**src/rtl/preg_free_list.sv**
```systemverilog
// preg_free_list
//   Physical-register free list for a 2-wide rename path. Circular FIFO of
//   DEPTH entries with show-ahead outputs: up to two pops (rename) and two
//   pushes (retire) per cycle. At reset the list holds pregs
//   NUM_AREGS..NUM_PREGS-1, because the low pregs carry the initial
//   architectural mappings.
//
// Ports
//   i_clk, i_rst            clock (rising edge), async active-high reset
//   i_alloc_req[0:1]        rename consumes o_free_pregs[k] this cycle
//   o_free_pregs[0:1]       next two free pregs, FIFO order (show-ahead)
//   o_free_valid[0:1]       o_free_pregs[k] is valid
//   i_release_en[0:1]       retire returns i_release_preg[k]
//   i_release_preg[0:1]     preg being returned
//   o_free_count            current occupancy
//   o_alloc_err             one-cycle pulse after an illegal alloc request
//   o_overflow              sticky, set when a release had to be dropped
module preg_free_list #(
   parameter int NUM_PREGS = 64,
   parameter int NUM_AREGS = 32,
   parameter int PREG_W    = 6,
   parameter int DEPTH     = NUM_PREGS - NUM_AREGS,
   localparam int CNT_W    = $clog2(DEPTH + 1)
) (
   input  logic              i_clk,
   input  logic              i_rst,
   input  logic              i_alloc_req    [0:1],
   output logic [PREG_W-1:0] o_free_pregs   [0:1],
   output logic              o_free_valid   [0:1],
   input  logic              i_release_en   [0:1],
   input  logic [PREG_W-1:0] i_release_preg [0:1],
   output logic [CNT_W-1:0]  o_free_count,
   output logic              o_alloc_err,
   output logic              o_overflow
);

   localparam int PTR_W = $clog2(DEPTH);

   logic [PREG_W-1:0] entry_q [DEPTH];
   logic [PREG_W-1:0] entry_d [DEPTH];
   logic [PTR_W-1:0]  head_q, head_d;
   logic [PTR_W-1:0]  tail_q, tail_d;
   logic [CNT_W-1:0]  count_q, count_d;
   logic              alloc_err_q, alloc_err_d;
   logic              overflow_q, overflow_d;

   logic [PTR_W-1:0]  head_p1;
   logic              valid0, valid1;
   logic [1:0]        pop_n;
   logic [1:0]        push_n;
   logic              rel0, rel1, acc0, acc1;
   logic [CNT_W-1:0]  avail;
   logic [CNT_W-1:0]  space;

   // Modulo-DEPTH pointer advance; DEPTH need not be a power of two.
   function automatic logic [PTR_W-1:0] ptr_add(input logic [PTR_W-1:0] p,
                                                input logic [1:0] n);
      logic [PTR_W:0] s;
      s = {1'b0, p} + (PTR_W+1)'(n);
      if (s >= (PTR_W+1)'(DEPTH)) s = s - (PTR_W+1)'(DEPTH);
      return s[PTR_W-1:0];
   endfunction

   assign head_p1 = ptr_add(head_q, 2'd1);
   assign valid0  = (count_q != '0);
   assign valid1  = (count_q >= CNT_W'(2));

   assign o_free_pregs[0] = entry_q[head_q];
   assign o_free_pregs[1] = entry_q[head_p1];
   assign o_free_valid[0] = valid0;
   assign o_free_valid[1] = valid1;
   assign o_free_count    = count_q;
   assign o_alloc_err     = alloc_err_q;
   assign o_overflow      = overflow_q;

   always_comb begin
      pop_n = 2'd0;
      if (i_alloc_req[0] && i_alloc_req[1] && valid1)
         pop_n = 2'd2;
      else if (i_alloc_req[0] && valid0)
         pop_n = 2'd1;

      // Port 1 alone is out of order; any request on an empty slot is unserved.
      alloc_err_d = (i_alloc_req[1] && !i_alloc_req[0]) ||
                    (i_alloc_req[0] && !valid0) ||
                    (i_alloc_req[1] && !valid1);

      // p0 is the hardwired zero register and never enters the list.
      rel0 = i_release_en[0] && (i_release_preg[0] != '0);
      rel1 = i_release_en[1] && (i_release_preg[1] != '0);

      // Room is judged after this cycle's pops; port 1 is dropped first.
      avail = count_q - CNT_W'(pop_n);
      space = CNT_W'(DEPTH) - avail;
      acc0  = rel0 && (space != '0);
      acc1  = rel1 && (space > CNT_W'(acc0));

      overflow_d = overflow_q || (rel0 && !acc0) || (rel1 && !acc1);

      entry_d = entry_q;
      tail_d  = tail_q;
      if (acc0) begin
         entry_d[tail_d] = i_release_preg[0];
         tail_d          = ptr_add(tail_d, 2'd1);
      end
      if (acc1) begin
         entry_d[tail_d] = i_release_preg[1];
         tail_d          = ptr_add(tail_d, 2'd1);
      end
      push_n = {1'b0, acc0} + {1'b0, acc1};

      head_d  = ptr_add(head_q, pop_n);
      count_d = avail + CNT_W'(push_n);
   end

   always_ff @(posedge i_clk or posedge i_rst) begin
      if (i_rst) begin
         for (int i = 0; i < DEPTH; i++)
            entry_q[i] <= PREG_W'(NUM_AREGS + i);
         head_q      <= '0;
         tail_q      <= '0;
         count_q     <= CNT_W'(DEPTH);
         alloc_err_q <= 1'b0;
         overflow_q  <= 1'b0;
      end else begin
         entry_q     <= entry_d;
         head_q      <= head_d;
         tail_q      <= tail_d;
         count_q     <= count_d;
         alloc_err_q <= alloc_err_d;
         overflow_q  <= overflow_d;
      end
   end

endmodule

```
**config.mk**
```make
export PLATFORM = asap7
export DESIGN_NAME = preg_free_list
export DESIGN_NICKNAME = d
export VERILOG_FILES = /design/src/rtl/preg_free_list.sv
export SDC_FILE = /design/constraint.sdc
export NUM_CORES = 1
export LEC_CHECK = 0
export ABC_AREA = 1
export BUFFER_PORTS_ARGS = -buffer_cell BUFx2_ASAP7_75t_R
export CAP_MARGIN = 30
export CORE_MARGIN = 1
export CORE_UTILIZATION = 39
export CORNER = BC
export DETAILED_ROUTE_END_ITERATION = 12
export PLACE_DENSITY = 0.56
export RECOVER_POWER = 25
export SYNTH_ARGS = -nofsm -noshare
export SYNTH_HDL_FRONTEND = slang
export SYNTH_SLANG_ARGS = --single-unit
```
**constraint.sdc**
```tcl
# times in ps, capacitances in fF
create_clock -name i_clk -period 930 [get_ports i_clk]
set_clock_uncertainty 20 [all_clocks]
set_input_delay 93 -clock i_clk [delete_from_list [all_inputs] [get_ports i_clk]]
set_output_delay 93 -clock i_clk [all_outputs]
set_load 2 [all_outputs]
```
==> impl_metrics.tcl, run 1 <==
set metrics [dict create \
    clkSinkCount 210 \
    wl_m4_um 978 \
    layout_commonest_cell "OAI21x1" \
    drt-vias-per-instance 8.50 \
    crit_start "head_q[1]" \
    r2r_start "o_free_count[2]" \
    cp.arrival_ps 538 \
    crit_path_cell_trace "INVx1 > NOR2x1 > BUFx3 > AO22x1 > AO21x1 > AO21x1 > OA211x2 > OA21x2 > AO21x1 > BUFx2" \
    violations "capacitance limit, slew limit" \
    setup_tns_ps 0 \
    crit_slowest_cell "NOR2x1" \
    cts.repair.resized 0 \
    routed-wl-m3_mm 3.95 \
    maxCapViolCount 3 \
    h-tree-depth 1 \
    dp_hpwl_mm 5.48 \
    synth_cell_types 33 \
    initial_core_util 0.392 \
    dpl_worst_slack_ps 309 \
    worst_ep_required_time_ps 817 \
    rsz0062_at_grt "no" \
    syn-cell-area_um2 275 \
    grt_overflow_total 0 \
    cts_tree "done" \
    tightest_slew_ps 443 \
    min_period_ps 651 \
    drc_errors 0 \
    p_leak_nw 139 \
    drt_pre_antenna_iters 6 \
    hold_start "i_alloc_req[0]" \
    outcome "finished with violations" \
    totalPowerFinal_w 0.00284 \
    syn_inst 2119 \
    drive_gt1_frac 0.131 \
    port_buffers 39 \
    synthFlopType "DFFASRHQNx1" \
    slew-limit-headroom -0.385 \
    rows 98 \
    setup_violations 0 \
    worst_slack_ps 279 \
    ctsHoldBuffers 0 \
    cp_max_fo 54 \
    ir_worst_vdd_v 0.00303 \
    grt_pass1_wl_mm 11.7 \
    cts_buffers 15 \
    drt-m2-wl_mm 3.17 \
    wirelength_mm 8.25 \
    worst_setup_path_end_kind "output pin" \
    vias 21100 \
    n_antenna_cell 0 \
    antenna_left 0 \
    async_flop_share 1.00 \
    clock_latency_ps 71 \
    grt_pass1_vias 18000 \
    post-cts-setup-buffer-count 0 \
    ctsRootBufferMaster "BUFx8" \
    cpMostUsedCell "AO21x1" \
    syn_area_per_cell_um2 0.130 \
    reg2reg_depth 16 \
    drtIter0Drc 495 \
    clkTransAtPathRegs_ps 16 \
    hold_path_depth 2 \
    core_area_um2 702 \
    final_cell_mix "OAI21x1 (506), NAND2x1 (264), INVx1 (243)" \
    grt_start_max_net_pins 93 \
    die_h_um 28.6 \
    layout.nets 2252 \
    finalHoldViolCount 0 \
    clk_path_buf_depth 3 \
    crit_path_start_kind "flip-flop" \
    yosys_warnings 1 \
    finalCritPeriodShare 0.700 \
    die_area_um2 816 \
    crit_type "flip-flop to output pin" \
    gp_congestion 0.621 \
    dieWidth_um 28.6 \
    grt.total_usage 0.118 \
    area_delta_synth_final_pct 5.08 \
    fin_area_um2 289 \
    synth-seq-area-share 0.289 \
    slew_violations 176 \
    crit_cells 10 \
    critPathTopFamily "buffers and inverters" \
    hp-class "primary input to flip-flop" \
    fmaxAchievable_mhz 1540 \
    post_dp_cell_area_um2 284 \
    ys_ff_latch 210 \
    post_drt_wl_per_cell_um 3.32 \
    p_per_area_mw_per_mm2 9810 \
    io_pins 40 \
    path_buf_inv 3 \
    slowest_delay_ps 92 \
]
report_power, final:
group	leakage [nW]	internal [W]	switching [W]
clock	5.48	0.000162	0.000135
combinational	110	0.000704	0.00123
sequential	23.3	0.000530	0.0000754
final cells by class:
class,instances,area (um2)
multi-input cells,1476,170
flip-flops and latches,210,79.6
tie cells,210,9.19
well taps,246,7.17
inverters,254,11.3
clock inverters,4,0.321
clock buffers,20,5.32
fillers,3570,412
repair buffers,67,6.08
final timing paths:
path,end,slack (ps)
min in group asynchronous,entry_q[6],82
worst max-delay path,o_free_pregs[2],279
max in group asynchronous,entry_q[191],484
worst min-delay path,o_alloc_err,18
worst min register to register,entry_q[35],37
worst max register to register,entry_q[4],308
synthesized netlist by cell type (2+ instances only):
| cell type | n | area (um2) |
|---|---|---|
| NAND2x2 | 34 | 4.96 |
| NOR2x2 | 12 | 1.75 |
| AND2x2 | 24 | 2.10 |
| BUFx3 | 33 | 2.89 |
| AO22x1 | 122 | 16.0 |
| OAI21x1 | 506 | 59.0 |
| AO32x1 | 9 | 1.05 |
| NOR2x1 | 69 | 6.04 |
| INVx1 | 245 | 10.7 |
| OR4x1 | 11 | 1.12 |
| AOI21x1 | 12 | 1.40 |
| DFFASRHQNx1 | 210 | 79.6 |
| NAND3x1 | 143 | 22.9 |
| XOR2x2 | 24 | 3.85 |
| BUFx6f | 6 | 0.875 |
| INVx2 | 8 | 0.467 |
| OA21x2 | 68 | 6.94 |
| AO21x1 | 54 | 4.72 |
| NAND3x2 | 2 | 0.583 |
| BUFx2 | 136 | 9.91 |
| NAND2x1 | 264 | 23.1 |
| AO221x1 | 53 | 7.73 |
| OR3x1 | 22 | 1.92 |
| BUFx4f | 3 | 0.350 |
| AOI22x1 | 2 | 0.292 |
| OA211x2 | 25 | 2.92 |
| AND3x1 | 16 | 1.40 |
kinds of logic after synthesis:
group	synth area share
and+or+nand+nor	0.241
other	0.000159
buffers and inverters	0.0918
xor gates and xnor gates	0.0146
AOI/OAI and AO/OA	0.363
DFF	0.289
state kept, by name (all words and copies together) (netlist names):
name          count
o_free_count      6
head_q            5
tail_q            5
o_alloc_err       1
entry_q         192
o_overflow        1
metrics by stage:
step / utilization / std cells / hold WS [ps]
floorplan: - / 2328 / 28.0
global placement: 0.403 / 2460 / 35.7
detailed placement: 0.404 / 2462 / 35.0
CTS: 0.412 / 2486 / 21.1
global route: 0.412 / 2487 / 16.6
finish: 0.412 / 2487 / 18.0
per-layer routing:
| metal | global-route usage | up-vias | share of wire |
|---|---|---|---|
| M5 | 0.0143 | 2 | 0.019 |
| M4 | 0.0295 | 105 | 0.12 |
| M1 | - | 7280 | - |
| M3 | 0.233 | 1510 | 0.48 |
| M7 | 0 | - | 0 |
| M6 | 0 | 0 | 0.00012 |
| M2 | 0.297 | 12200 | 0.38 |
Power figures use the tool's default switching activity.
==> inputs of run 2 (changes only) <==
--- a/config.mk
+++ b/config.mk
@@ -5,7 +5,7 @@
 export SDC_FILE = /design/constraint.sdc
 export NUM_CORES = 1
 export LEC_CHECK = 0
-export ABC_AREA = 1
+export ABC_AREA = 0
 export BUFFER_PORTS_ARGS = -buffer_cell BUFx2_ASAP7_75t_R
 export CAP_MARGIN = 30
 export CORE_MARGIN = 1
==> constraint.sdc (replaced) <==
# times in ps, capacitances in fF
create_clock -name i_clk -period 670 [get_ports i_clk]
set_clock_uncertainty 20 [all_clocks]
set_input_delay 67 -clock i_clk [delete_from_list [all_inputs] [get_ports i_clk]]
set_output_delay 67 -clock i_clk [all_outputs]
set_load 2 [all_outputs]
==> impl_metrics.tcl, run 2 <==
set metrics [dict create \
    outcome "finished with violations" \
    violations "capacitance limit, slew limit" \
    rsz0062_at_grt "no" \
    ctsRootBufferMaster "BUFx8" \
    min_period_ps 567 \
    synth_fa_ha_area_frac 0.00113 \
    synth-seq-area-share 0.342 \
    largest-register "entry_q" \
    drt_pre_antenna_iters 5 \
    holdPathEnd "o_free_count[0]" \
    cts_tree "done" \
    finalHoldViolCount 0 \
    layout.nets 1850 \
    grt_pass1_wl_mm 10.5 \
    tightest_slew_ps 748 \
    grt_pass1_vias 15600 \
    antenna_left 0 \
    r2r_start "o_free_count[5]" \
    largest_register_ffs 192 \
    syn_area_per_cell_um2 0.134 \
    setup_violations 0 \
    p_leak_nw 122 \
    io_pins 40 \
    r2r_end "entry_q[164]" \
    crit_path_start_kind "flip-flop" \
    drtIter0Drc 763 \
    area_delta_synth_final_pct 4.24 \
    clkTransAtPathRegs_ps 17 \
    syn_inst 1741 \
    clk_path_buf_depth 3 \
    synth.most_common_cell "OA21x2" \
    cts.repair.resized 0 \
    setup_tns_ps 0 \
    wirelength_mm 7.36 \
    synthXorXnorAreaFrac 0.0152 \
    slew_violations 91 \
    cp_max_fo 59 \
    synth_compound_area_frac 0.353 \
    maxCapViolCount 1 \
    synth_common_cells "OA21x2 (240), DFFASRHQNx1 (210), NOR2x1 (196)" \
    syn-cell-area_um2 233 \
    post_drt_wl_per_cell_um 3.64 \
    synthFlopType "DFFASRHQNx1" \
    yosys_warnings 1 \
    reg2reg_depth 8 \
    yosys.area.top_type "DFFASRHQNx1" \
    cp.arrival_ps 480 \
    grt.total_usage 0.122 \
    clock_latency_ps 65 \
    ys_ff_latch 210 \
    worst_ep_required_time_ps 583 \
    clkSinkCount 210 \
    ir_worst_vdd_v 0.00467 \
    hold_start "i_release_en[0]" \
    final_cell_mix "OA21x2 (240), DFFASRHQNx1 (210), TIEHIx1 (210)" \
    core_area_um2 592 \
    drt-vias-per-instance 9.48 \
    worst_setup_path_end_kind "output pin" \
    grt_overflow_total 0 \
    hold_path_depth 3 \
    rows 90 \
    synth_comb_area_leader "compound AO/OA/AOI/OAI gates" \
    fmaxAchievable_mhz 1760 \
    fillers 2943 \
    initial_core_util 0.393 \
    hp-class "primary input to flip-flop" \
    dp_hpwl_mm 4.59 \
    async_flop_share 1.00 \
    die_area_um2 699 \
    synth-simple-area-share 0.216 \
    yosys.area.top_type_share 0.342 \
    n_antenna_cell 0 \
    vias 19200 \
    dieWidth_um 26.4 \
    crit_start "head_q[0]" \
    crit_type "flip-flop to output pin" \
    synth_cell_types 44 \
    totalPowerFinal_w 0.00404 \
    drive_gt1_frac 0.327 \
    die_h_um 26.4 \
    h-tree-depth 1 \
    port_buffers 39 \
    synth_area_leaders "DFFASRHQNx1 (34%), OA21x2 (11%), AO221x1 (9.6%)" \
    p_per_area_mw_per_mm2 16700 \
    finalCritPeriodShare 0.847 \
    r2r_slack_ps 197 \
    layout_commonest_cell "OA21x2" \
    grt_start_max_net_pins 91 \
    cts_buffers 14 \
    drc_errors 0 \
    slew-limit-headroom -1.34 \
    gp_congestion 0.596 \
]
run 2: cell types whose count changed after synthesis, sizes merged, moves of 115 or more:
cell and change:
AO22 -120, OAI21 -490, OA21 +172, NAND3 -142, INV -204, NOR2 +115
NAND2 -219
run 2: timing repair:
item	CTS	global route
hold buffers	1	0
endpoints found under the hold margin	1	0
setup buffers	0	0
run 2: layer usage:
layer	part of all wire	wire length, um	track usage
M7	0	0	0
M6	0	0	0
M5	0.020	147	0.0170
M4	0.13	987	0.0318
M3	0.48	3510	0.242
M2	0.37	2720	0.304
run 2: stage by stage:
stage / instance area (um2) / setup slack (ps) / instances / utilization / hold WS, ps
4_1_cts: 243 / 116 / 2020 / 0.410 / 3.78
3_5_place_dp: 237 / 188 / 1995 / 0.401 / 31.5
2_1_floorplan: 242 / 243 / 1950 / - / 28.9
6_report: 243 / 103 / 2020 / 0.410 / 5.81
5_1_grt: 243 / 94.6 / 2020 / 0.410 / 2.69
3_3_place_gp: 237 / 189 / 1994 / 0.401 / 31.3
run 2: report_power, final:
| part | total (W) | switching (W) | internal (W) |
|---|---|---|---|
| combinational | 0.00251 | 0.00118 | 0.00133 |
| sequential | 0.00114 | 0.000297 | 0.000845 |
| clock | 0.000391 | 0.000192 | 0.000199 |
| total | 0.00404 | 0.00167 | 0.00237 |
run 2: worst max-delay path, cell delays in order (launching register included):
cell and delay [ps]:
DFFASRHQNx1 99, INVx2 50, BUFx3 43, AND2x2 56
AO21x1 21, OR3x1 20, OA21x2 14, OR3x1 23
NAND3x1 14, BUFx2 18
run 2: cells by family (layout without fill, tap and decap cells):
kind of cell               after synthesis  in the layout
AOI/OAI and AO/OA                      709            709
xor gates and xnor gates                22             22
adders and majority gates                2              2
buffers and inverters                  240            130
DFF                                    210            210
other                                    1            210
and+or+nand+nor                        557            557
run 2: final cells by class:
cell class                 count  area (um2)  area share
timing repair buffer          56        4.58      0.0189
inverter                      50        2.25     0.00925
clock inverter                 7       0.846     0.00348
clock buffer                  17        4.62      0.0190
tie                          210        9.19      0.0378
multi-input combinational   1290         136       0.562
sequential                   210        79.6       0.328
tap                          180        5.25      0.0216
run 2: worst max path at each step:
stage / cells after the start / endpoint / slack, ps
final: 9 / o_free_pregs[3] / 103
after global routing: 9 / o_free_pregs[3] / 95
after CTS: 8 / o_free_pregs[8] / 116
after detailed placement: 8 / o_free_pregs[8] / 188
after global placement: 8 / o_free_pregs[8] / 189
after floorplan: 1 / entry_q[0] / 243
==> inputs of run 3 (changes only) <==
==> constraint.sdc (replaced) <==
# times in ps, capacitances in fF
create_clock -name i_clk -period 590 [get_ports i_clk]
set_clock_uncertainty 20 [all_clocks]
set_input_delay 59 -clock i_clk [delete_from_list [all_inputs] [get_ports i_clk]]
set_output_delay 59 -clock i_clk [all_outputs]
set_load 2 [all_outputs]
==> impl_metrics.tcl, run 3 (synthesis gave the netlist of run 2 again) <==
set metrics [dict create \
    outcome "finished with violations" \
    violations "capacitance limit, slew limit" \
    worst_ep_required_time_ps 511 \
    hold_path_depth 3 \
    antenna_left 0 \
    cp_max_fo 47 \
    gp_congestion 0.619 \
    p_clk_frac 0.102 \
    tightest_slew_ps 471 \
    wl_m4_um 858 \
    fmaxAchievable_mhz 1870 \
    min_period_ps 534 \
    totalPowerFinal_w 0.00463 \
    ctsRootBufferMaster "BUFx8" \
    n_antenna_cell 0 \
    grt_start_max_net_pins 66 \
    p_int_w 0.00273 \
    crit_path_start_kind "flip-flop" \
    crit_type "flip-flop to output pin" \
    ir_worst_vdd_v 0.00423 \
    clkTransAtPathRegs_ps 12 \
    area_delta_synth_final_pct 4.89 \
    p_sw_w 0.00190 \
    grt_overflow_total 0 \
    r2r_slack_ps 123 \
    layout_commonest_cell "OA21x2" \
    clock_latency_ps 64 \
    layout.nets 1863 \
    fillers 2918 \
    fin_area_um2 244 \
    dp_hpwl_mm 4.70 \
    core_area_um2 592 \
    dieWidth_um 26.4 \
    largest_register_ffs 192 \
    post-cts-setup-buffer-count 0 \
    port_buffers 39 \
    drt-m2-wl_mm 2.80 \
    hold_start "i_alloc_req[0]" \
    share_seq_of_total_power 0.275 \
    initial_core_util 0.393 \
    cts_tree "done" \
    vias 19300 \
    r2r_end "entry_q[59]" \
    cp.arrival_ps 455 \
    drive_gt1_frac 0.332 \
    ctsHoldBuffers 3 \
    holdPathEnd "o_alloc_err" \
    r2r_start "o_free_count[5]" \
    drc_errors 0 \
    clkSinkCount 210 \
    p_per_area_mw_per_mm2 18900 \
    post_drt_wl_per_cell_um 3.65 \
    hp-class "primary input to flip-flop" \
    setup_violations 0 \
    netSwitchingFraction 0.410 \
    maxCapViolCount 1 \
    wirelength_mm 7.42 \
    comb_power_share 0.623 \
    io_pins 40 \
    post_dp_cell_area_um2 238 \
    finalHoldViolCount 0 \
    whs_ps 8.36 \
    grt_pass1_vias 15700 \
    die_h_um 26.4 \
    p_leak_nw 123 \
    grt_pass1_wl_mm 10.6 \
    worst_setup_path_end_kind "output pin" \
    slew-limit-headroom -0.472 \
    rsz0062_at_grt "no" \
    slew_violations 60 \
    finalCritPeriodShare 0.906 \
    h-tree-depth 1 \
    rows 90 \
    die_area_um2 699 \
    cts_buffers 15 \
    routed-wl-m3_mm 3.64 \
    drtIter0Drc 809 \
    cts.repair.resized 0 \
    grt.total_usage 0.123 \
    setup_tns_ps 0 \
    final_cell_mix "OA21x2 (240), DFFASRHQNx1 (210), TIEHIx1 (210)" \
    reg2reg_depth 9 \
    drt-vias-per-instance 9.47 \
    largest-register "entry_q" \
    drt_pre_antenna_iters 5 \
    clk_path_buf_depth 3 \
]
[run 3: worst max-delay path by stage]
stage | endpoint | cells past startpoint | slack [ps] | startpoint
6_report | o_free_pregs[8] | 8 | 56 | head_q[0]
3_5_place_dp | entry_q[168] | 8 | 143 | i_release_preg[10]
3_3_place_gp | entry_q[183] | 8 | 149 | i_release_preg[10]
5_1_grt | o_free_pregs[8] | 8 | 61 | head_q[0]
2_1_floorplan | entry_q[0] | 1 | 171 | i_rst
4_1_cts | o_free_pregs[8] | 8 | 82 | head_q[0]
[run 3: critical path, cell delays in order, from the launching register on]
cell and delay (ps):
DFFASRHQNx1 54, INVx2 42, NAND2x1 121, OA222x2 40
NAND2x1 8, OA211x2 31, OR3x1 23, OA21x2 15
BUFx2 16
[run 3: final cells by class]
cell class | instances | area [um2] | area share
clock buffer | 23 | 5.63 | 0.0230
clock inverter | 1 | 0.350 | 0.00143
inverter | 50 | 2.25 | 0.00919
multi-input combinational | 1290 | 136 | 0.558
sequential | 210 | 79.6 | 0.326
tap | 180 | 5.25 | 0.0215
tie | 210 | 9.19 | 0.0376
timing repair buffer | 68 | 5.58 | 0.0229
[run 3: metal layers]
layer,vias to the layer above,part of all wire,track usage
M2,11000,0.38,0.311
M3,1708,0.49,0.250
M5,2,0.017,0.0133
M7,-,0,0
M6,0,0.00040,0
M4,112,0.12,0.0223
M1,6417,-,-
[run 3: power groups by stage]
stage	Clock [W]	Combinational, W	Sequential [W]
2_1_floorplan	0	0.00257	0.00118
4_1_cts	0.000475	0.00284	0.00126
3_5_place_dp	0	0.00284	0.00127
5_1_grt	0.000491	0.00296	0.00129
6_report	0.000472	0.00288	0.00127
3_3_place_gp	0	0.00282	0.00127
[run 3: metrics by stage]
stage | instances | util | worst slack, ps
finish | 2032 | 0.413 | 55.6
detailed placement | 2005 | 0.403 | 143
floorplan | 1950 | - | 171
CTS | 2032 | 0.413 | 82.2
global route | 2032 | 0.413 | 60.5
global placement | 2005 | 0.403 | 149
